**src/rtl/avg_ctrl_pkg.sv**
```systemverilog
// avg_ctrl_pkg: shared state encoding, default depth limit and depth clamp for the averaging sequencer
package avg_ctrl_pkg;
    localparam int MAX_LOG_AVGS_DEF = 7;
    typedef enum logic [1:0] {IDLE, SYNC, ACCUM, STOPPING} state_t;
    function automatic int clamp_log_avgs(input int n, input int max_log);
        return (n > max_log) ? max_log : n;
    endfunction
endpackage

```
**src/rtl/dump_handshake.sv**
```systemverilog
// dump_handshake: delays each acc_dump by DUMP_LAT cycles into a pkt_valid/pkt_ready offer and flags overruns
// ports: clk, arest (async, active-high); acc_dump, pkt_ready, overflow_clr in; pkt_valid, overflow (sticky) out
module dump_handshake #(
    parameter int DUMP_LAT = 2
) (
    input  logic clk,
    input  logic arest,
    input  logic acc_dump,
    input  logic pkt_ready,
    input  logic overflow_clr,
    output logic pkt_valid,
    output logic overflow
);
    localparam int LW = $clog2(DUMP_LAT + 1);
    logic [LW-1:0] lat_cnt;
    logic xfer;
    assign xfer = pkt_valid && pkt_ready;
    // The dump cycle itself counts as the first latency cycle, so pkt_valid rises DUMP_LAT cycles after acc_dump.
    always_ff @(posedge clk or posedge arest) begin
        if (arest) begin
            lat_cnt <= '0;
            pkt_valid <= 1'b0;
            overflow <= 1'b0;
        end else begin
            if (acc_dump) begin
                lat_cnt <= LW'(DUMP_LAT - 1);
                pkt_valid <= DUMP_LAT == 1;
            end else if (lat_cnt != '0) begin
                lat_cnt <= lat_cnt - LW'(1);
                pkt_valid <= lat_cnt == LW'(1);
            end else if (xfer) begin
                pkt_valid <= 1'b0;
            end
            overflow <= (acc_dump && ((pkt_valid && !pkt_ready) || lat_cnt != '0)) || (overflow && !overflow_clr);
        end
    end
endmodule

```
**src/rtl/avg_window_sequencer.sv**
```systemverilog
// avg_window_sequencer: frames FFT beats into 2^n windows, drives accumulator enable/clear/dump and the output handshake
// ports: clk, arest (async, active-high); enable, n_avgs_cfg, fft_valid, fft_last, pkt_ready, overflow_clr in;
//        acc_en, acc_clr, acc_dump, pkt_valid, n_avgs_active, win_cnt, overflow out
module avg_window_sequencer
    import avg_ctrl_pkg::*;
#(
    parameter int MAX_LOG_AVGS = MAX_LOG_AVGS_DEF,
    parameter int AVG_W = 3,
    parameter int DUMP_LAT = 2,
    parameter int WIN_CNT_W = 16
) (
    input  logic                 clk,
    input  logic                 arest,
    input  logic                 enable,
    input  logic [AVG_W-1:0]     n_avgs_cfg,
    input  logic                 fft_valid,
    input  logic                 fft_last,
    output logic                 acc_en,
    output logic                 acc_clr,
    output logic                 acc_dump,
    output logic                 pkt_valid,
    input  logic                 pkt_ready,
    output logic [AVG_W-1:0]     n_avgs_active,
    output logic [WIN_CNT_W-1:0] win_cnt,
    output logic                 overflow,
    input  logic                 overflow_clr
);
    localparam int FW = MAX_LOG_AVGS + 1;
    state_t state, state_nxt;
    logic [FW-1:0] frame_cnt;
    logic [AVG_W-1:0] cfg_clamped;
    logic first_beat, running, beat_last, win_done, dump_nxt;
    assign cfg_clamped = AVG_W'(clamp_log_avgs(int'(n_avgs_cfg), MAX_LOG_AVGS));
    assign running = state == ACCUM || state == STOPPING;
    assign beat_last = running && fft_valid && fft_last;
    assign win_done = frame_cnt == FW'((1 << n_avgs_active) - 1);
    assign dump_nxt = beat_last && win_done;
    assign acc_en = running && fft_valid;
    assign acc_clr = acc_en && first_beat && frame_cnt == '0;
    // Stopping between frames (no beat of the next frame seen yet) returns straight to IDLE.
    always_comb begin
        state_nxt = state;
        case (state)
            IDLE:     state_nxt = enable ? SYNC : IDLE;
            SYNC:     state_nxt = !enable ? IDLE : (fft_valid && fft_last) ? ACCUM : SYNC;
            ACCUM:    state_nxt = enable ? ACCUM : (beat_last || (first_beat && !fft_valid)) ? IDLE : STOPPING;
            STOPPING: state_nxt = beat_last ? IDLE : STOPPING;
        endcase
    end
    always_ff @(posedge clk or posedge arest) begin
        if (arest) begin
            state <= IDLE;
            frame_cnt <= '0;
            first_beat <= 1'b0;
            n_avgs_active <= '0;
            win_cnt <= '0;
            acc_dump <= 1'b0;
        end else begin
            state <= state_nxt;
            acc_dump <= dump_nxt;
            if ((state == IDLE && enable) || dump_nxt) n_avgs_active <= cfg_clamped;
            if (dump_nxt) win_cnt <= win_cnt + WIN_CNT_W'(1);
            if (!running) frame_cnt <= '0;
            else if (beat_last) frame_cnt <= win_done ? '0 : frame_cnt + FW'(1);
            if (state == SYNC) first_beat <= 1'b1;
            else if (acc_en) first_beat <= fft_last;
        end
    end
    dump_handshake #(.DUMP_LAT(DUMP_LAT)) u_dump (
        .clk(clk),
        .arest(arest),
        .acc_dump(acc_dump),
        .pkt_ready(pkt_ready),
        .overflow_clr(overflow_clr),
        .pkt_valid(pkt_valid),
        .overflow(overflow)
    );
endmodule

```
**config.mk**
```make
export PLATFORM = asap7
export DESIGN_NAME = avg_window_sequencer
export DESIGN_NICKNAME = d
export VERILOG_FILES = /design/src/rtl/avg_ctrl_pkg.sv /design/src/rtl/dump_handshake.sv /design/src/rtl/avg_window_sequencer.sv
export SDC_FILE = /design/constraint.sdc
export NUM_CORES = 1
export LEC_CHECK = 0
export ABC_AREA = 1
export BUFFER_PORTS_ARGS = -buffer_cell BUFx4_ASAP7_75t_R
export CAP_MARGIN = 20
export CORE_MARGIN = 1
export CORE_UTILIZATION = 30
export CORNER = TC
export DETAILED_ROUTE_END_ITERATION = 8
export PLACE_DENSITY = 0.49
export SYNTH_ARGS = -nofsm -noshare
export SYNTH_HDL_FRONTEND = slang
export SYNTH_HIERARCHICAL = 1
export SYNTH_MINIMUM_KEEP_SIZE = 0
export SYNTH_SLANG_ARGS = --single-unit
```
**constraint.sdc**
```tcl
# times in ps, capacitances in fF
create_clock -name clk -period 860 [get_ports clk]
set_input_delay 86 -clock clk [delete_from_list [all_inputs] [get_ports clk]]
set_output_delay 86 -clock clk [all_outputs]
set_load 10 [all_outputs]
```
==> flow_summary_export.csv, run 1 <==
group,metric,value,unit
cells_and_area,layout_common_cells,"38 x BUFx4, 37 x INVx1, 36 x NAND2x1, 35 x DFFASRHQNx1, 35 x TIEHIx1",
route,wl_per_cell,1.53,µm
power,power_frac_seq,0.318,
synth,syn_avg_cell_area,0.138,µm²
synth,synth_compound_area_frac,0.138,
global_route,grt_pass1_vias,2085,
critical_path,crit_type,"reg -> reg",
synth,ys_warn_count,33,
critical_path,r2r-end,"win_cnt[12]$_DFFE_PP0P_",
timing,setup_viol,0,
floorplan,io_pins,34,
placed_design,io_buffers,33,
global_route,grt_use_total,0.0476,
synth,synth-simple-area-share,0.286,
critical_path,rr_worst_depth,7,
placed_design,globalplace.congestion,0.528,
power,total_power,0.158,mW
timing,fin_skew,3.68,ps
floorplan,num_rows,39,
synth,synthCells,256,
power,pwr-share-clk,0.218,
route,num_vias,2224,
synth,syn_area,35.4,µm²
job,cap_violations,0,
power,p_per_area,3720,nW/µm²
cts,cts_tree,"done",
synth,synth_fa_ha_area_frac,0,
cts,ctsHoldBuffers,0,
cells_and_area,syn_to_final_growth,19.9,%
timing,fin_crit,388,ps
synth,synthArstFlopShare,1.00,
floorplan,dieHeight,12.9,µm
cells_and_area,final_area,42.4,µm²
power,leakage,33.8,nW
synth,synthFlopType,"DFFASRHQNx1",
synth,ys_seq_area_frac,0.375,
power,ir_worst_vdd,0.993,mV
cells_and_area,finalNetCount,333,
critical_path,startpoint,"n_avgs_active[2]$_DFFE_PP0P_",
timing,slew_violations,0,
synth,synth_cell_types,34,
global_route,grt_overflow,0,
cells_and_area,layout_commonest_cell,"BUFx4",
route,drt_wl_total,616,µm
critical_path,endpoint_kind,"flop",
timing,relSlewSlack,0.359,
route,ant_nets,0,
power,p_sw_frac,0.478,
critical_path,r2r_start,"n_avgs_active[2]$_DFFE_PP0P_",
floorplan,die_area,165,µm²
placed_design,post-dp-hpwl,470,µm
power,p_comb_frac,0.464,
outcome,status,"completed",
cells_and_area,nFillCells,582,
synth,ys_seq_elements,35,
critical_path,rrSetupSlack,472,ps
cts,cts_root_buf,"BUFx4",
synth,synth-xor-area-share,0.114,
timing,tns,0,ps
cts,clkTransAtPathRegs,24,ps
route,vias_per_cell,5.53,
timing,fmax,2570,MHz
cts,postCtsSetupBuffers,0,
power,p_sw,0.0754,mW
timing,rsz0062_at_grt,"false",
timing,finalHoldViolCount,0,
placed_design,dpl_cell_area,41.6,µm²
global_route,grt_pass1_wl,1010,µm
hold_path,hp-class,"in -> async",
cts,cts_htree_levels,2,
synth,synth_comb_area_leader,"simple AND/OR/NAND/NOR gates",
cells_and_area,layout-drive-gt1-share,0.281,
global_route,grt_max_degree,35,
floorplan,core_area,114,µm²
critical_path,startpoint_type,"flop",
cts,ctsLongestPathBuffers,2,
critical_path,arrival,423,ps
critical_path,worstPathRequired,895,ps
cts,worst_skew_pair.late_latency,56,ps
cts,clock_sinks,35,
route,drtIter0Drc,26,
critical_path,cp_max_fo,34,
route,first_pass_iters,4,
timing,worst_pin_slew,205,ps
timing,final.period_utilization,0.452,
floorplan,die_x,12.9,µm
cts,ctsResizeCount,0,
cts,cts_inserted_buffers,5,
route,drc,0,
cells_and_area,diodes,0,
power,internal_power,0.0823,mW
critical_path,critPathCapture,"win_cnt[12]$_DFFE_PP0P_",
floorplan,start_util,0.311,
flip-flops by register name, summed over array words and instances, names as in the netlist:
name and count:
win_cnt 16, frame_cnt 8, n_avgs_active 3, state 2, u_dump/lat_cnt 2, acc_dump 1, first_beat 1, u_dump/overflow 1
u_dump/pkt_valid 1
worst min path at each step:
| stage | start | end | cells after the start |
|---|---|---|---|
| after floorplan | u_dump/overflow$_DFF_PP0_ | u_dump/overflow$_DFF_PP0_ | 2 |
| after global routing | arest | u_dump/overflow$_DFF_PP0_ | 2 |
| after CTS | arest | u_dump/overflow$_DFF_PP0_ | 2 |
| after detailed placement | u_dump/overflow$_DFF_PP0_ | u_dump/overflow$_DFF_PP0_ | 2 |
| final | arest | u_dump/overflow$_DFF_PP0_ | 2 |
| after global placement | u_dump/overflow$_DFF_PP0_ | u_dump/overflow$_DFF_PP0_ | 2 |
critical path: stages (launching register included):
cell and delay, ps:
DFFASRHQNx1 112, NOR2x2 36, XOR2x1 33, OAI21x1 15, NOR2x2 24, NAND3x2 89
NAND2x1 28, OAI21x1 13
cells by family (layout without fill, tap and decap cells):
logic type / after synthesis / count (layout)
xor gates and xnor gates: 25 / 25
other: 2 / 35
AOI/OAI and AO/OA: 43 / 43
buffers and inverters: 49 / 84
and+or+nand+nor: 102 / 102
DFF: 35 / 35
synthesized netlist by cell type, types with 2 or more instances:
cell / instances / area (µm²)
INVx4: 3 / 0.262
INVx1: 37 / 1.62
INVx2: 2 / 0.117
NOR2x2: 4 / 0.583
NAND3x1: 5 / 0.802
AO21x1: 6 / 0.525
AND4x1: 2 / 0.204
NOR2x1: 32 / 2.80
OA21x2: 3 / 0.306
OAI21x1: 23 / 2.68
OA211x2: 2 / 0.233
NAND2x2: 3 / 0.437
XOR2x2: 23 / 3.69
DFFASRHQNx1: 35 / 13.3
BUFx6f: 4 / 0.583
TIEHIx1: 2 / 0.0875
OR3x1: 5 / 0.437
AND3x1: 4 / 0.350
NOR3x1: 2 / 0.321
AOI21x1: 6 / 0.700
NAND2x1: 36 / 3.15
AND2x2: 5 / 0.437
stage by stage:
| step | setup WS, ps | hold WS, ps | util | cells |
|---|---|---|---|---|
| floorplan | 534 | 69.7 | - | 289 |
| global placement | 482 | 70.7 | 0.365 | 394 |
| detailed placement | 482 | 71.9 | 0.365 | 394 |
| CTS | 478 | 37.8 | 0.373 | 402 |
| global route | 461 | 37.8 | 0.373 | 402 |
| finish | 472 | 38.6 | 0.373 | 402 |
area by class of cell:
class | count | area, µm² | area share
Inverter | 42 | 2.00 | 0.0471
Tie cell | 35 | 1.53 | 0.0361
Clock buffer | 8 | 0.860 | 0.0203
Multi-Input combinational cell | 170 | 19.0 | 0.449
Timing Repair Buffer | 34 | 3.46 | 0.0815
Sequential cell | 35 | 13.3 | 0.313
Tap cell | 78 | 2.27 | 0.0536
power groups by stage:
stage | clock network [mW] | registers, mW | logic, mW
finish | 0.0345 | 0.0502 | 0.0732
global route | 0.0366 | 0.0506 | 0.0766
CTS | 0.0351 | 0.0502 | 0.0738
detailed placement | 0 | 0.0512 | 0.0735
global placement | 0 | 0.0511 | 0.0738
floorplan | 0 | 0.0426 | 0.0758
per-layer routing:
metal  track usage  wire [µm]  vias to the layer above
M6               0          0                        0
M5          0.0150         18                        0
M2           0.110        266                     1248
M7               0          0                        -
M4          0.0169         29                       25
M1               -          -                      888
M3          0.0918        302                       63
Power figures use the tool's default switching activity.
==> inputs of run 2 (changes only) <==
clock period = 380 ps   (was 860 ps; I/O delays follow)
==> flow_summary_export.csv, run 2 (synthesis results as in run 1) <==
group,metric,value,unit
hold_path,holdCritStartpoint,"n_avgs_cfg[0]",
timing,fin_crit,324,ps
route,wl_per_cell,1.48,µm
critical_path,critical_path_buf_inv_count,2,
floorplan,die_area,165,µm²
floorplan,die_x,12.9,µm
timing,fin_skew,4.06,ps
critical_path,arrival,286,ps
power,leakage,35.2,nW
cells_and_area,top_regs,"win_cnt x16, frame_cnt x8, n_avgs_active x3",
critical_path,slowest_stage,"DFFASRHQNx1",
placed_design,globalplace.congestion,0.522,
cts,ctsResizeCount,0,
route,drc,0,
timing,worst_pin_slew,152,ps
timing,tns,0,ps
cts,worst_skew_pair.late_latency,55,ps
route,drt_wl_total,605,µm
critical_path,startpoint_type,"flop",
power,p_per_area,8320,nW/µm²
critical_path,endpoint_kind,"output port",
cts,cts_tree,"done",
job,cap_violations,0,
cts,ctsLongestPathBuffers,2,
cells_and_area,layout_common_cells,"38 x BUFx4, 37 x INVx1, 36 x NAND2x1, 35 x DFFASRHQNx1, 35 x TIEHIx1",
global_route,grt_pass1_vias,2165,
critical_path,worstPathRequired,342,ps
floorplan,num_rows,39,
cts,cts_root_buf,"BUFx4",
outcome,status,"completed",
route,vias_per_cell,5.41,
critical_path,startpoint,"state[1]$_DFF_PP0_",
critical_path,slowest_delay,84,ps
route,dr_wl_m3,306,µm
cts,clock_sinks,35,
critical_path,crit_chain,"INVx1, AND2x2, AND5x1, BUFx4",
timing,slew_violations,0,
placed_design,dp_cells,399,
timing,rsz0062_at_grt,"false",
cells_and_area,syn_to_final_growth,21.6,%
route,num_vias,2206,
floorplan,dieHeight,12.9,µm
placed_design,post-dp-hpwl,474,µm
floorplan,core_area,114,µm²
timing,fmax,3080,MHz
critical_path,rrSetupSlack,56,ps
hold_path,hp-class,"in -> reg",
cells_and_area,top_register,"win_cnt",
timing,final.period_utilization,0.853,
cts,clkTransAtPathRegs,23,ps
cells_and_area,instances_no_fill,408,
timing,setup_viol,0,
timing,finalHoldViolCount,0,
cts,cts_htree_levels,2,
route,drtIter0Drc,25,
route,ant_nets,0,
route,m4_length,31,µm
critical_path,critPathTopFamily,"flip-flops",
critical_path,cp_max_fo,5,
timing,relSlewSlack,0.526,
cells_and_area,finalNetCount,339,
cells_and_area,layout_commonest_cell,"BUFx4",
critical_path,crit_type,"reg -> out",
cts,cts_inserted_buffers,5,
global_route,grt_pass1_wl,996,µm
route,first_pass_iters,3,
cells_and_area,layout-drive-gt1-share,0.294,
critical_path,r2r_start,"n_avgs_active[0]$_DFFE_PP0P_",
floorplan,io_pins,34,
cells_and_area,diodes,0,
cells_and_area,largest_register_ffs,16,
cells_and_area,nFillCells,564,
route,wirelength_m2,250,µm
global_route,grt_overflow,0,
floorplan,start_util,0.311,
placed_design,io_buffers,33,
global_route,grt_max_degree,17,
global_route,grt_use_total,0.0469,
power,ir_worst_vdd,2.24,mV
==> run 2: per-layer routing <==
layer | global-route usage | vias up | part of all wire
M7 | 0 | - | 0
M6 | 0 | 0 | 0
M5 | 0.0137 | 0 | 0.026
M4 | 0.0162 | 23 | 0.051
M3 | 0.0946 | 69 | 0.51
M2 | 0.105 | 1212 | 0.41
M1 | - | 902 | -
==> run 2: area by class of cell <==
| type | count | area (µm²) | share of cell area |
|---|---|---|---|
| Tap cell | 78 | 2.27 | 0.0528 |
| Clock buffer | 8 | 0.860 | 0.0200 |
| Multi-Input combinational cell | 170 | 19.0 | 0.442 |
| Inverter | 42 | 2.00 | 0.0464 |
| Timing Repair Buffer | 40 | 4.08 | 0.0949 |
| Tie cell | 35 | 1.53 | 0.0356 |
| Sequential cell | 35 | 13.3 | 0.308 |
==> run 2: per-stage QoR <==
stage	power, mW	cell area, µm²	setup slack [ps]	util	hold WS [ps]
floorplan	0.268	36.8	71.5	-	25.5
global placement	0.286	42.1	60.6	0.370	53.5
detailed placement	0.285	42.1	57.3	0.370	54.2
CTS	0.362	43.0	54.2	0.378	6.87
global route	0.372	43.0	44.4	0.378	6.93
finish	0.358	43.0	55.8	0.378	8.42
==> run 2: final timing paths <==
kind	endpoint	depth (start not counted)
min in group asynchronous	u_dump/overflow$_DFF_PP0_	3
worst min register to register	u_dump/overflow$_DFF_PP0_	2
worst max-delay path	acc_clr	4
max in group asynchronous	win_cnt[12]$_DFFE_PP0P_	4
worst min-delay path	n_avgs_active[0]$_DFFE_PP0P_	3
worst max register to register	win_cnt[12]$_DFFE_PP0P_	8
==> run 2: power breakdown <==
group	switching (mW)	internal (mW)
Combinational	0.117	0.0648
Sequential	0.0148	0.0845
Clock	0.0368	0.0399
==> run 2: worst min-delay path: stages <==
cell	delay [ps]
BUFx4	22
AOI21x1	9
NOR2x1	10
==> run 2: repair_timing <==
| item | in CTS | in global routing |
|---|---|---|
| hold buffers | 1 | 0 |
| setup buffers | 0 | 0 |
| hold endpoints to repair | 4 | 0 |
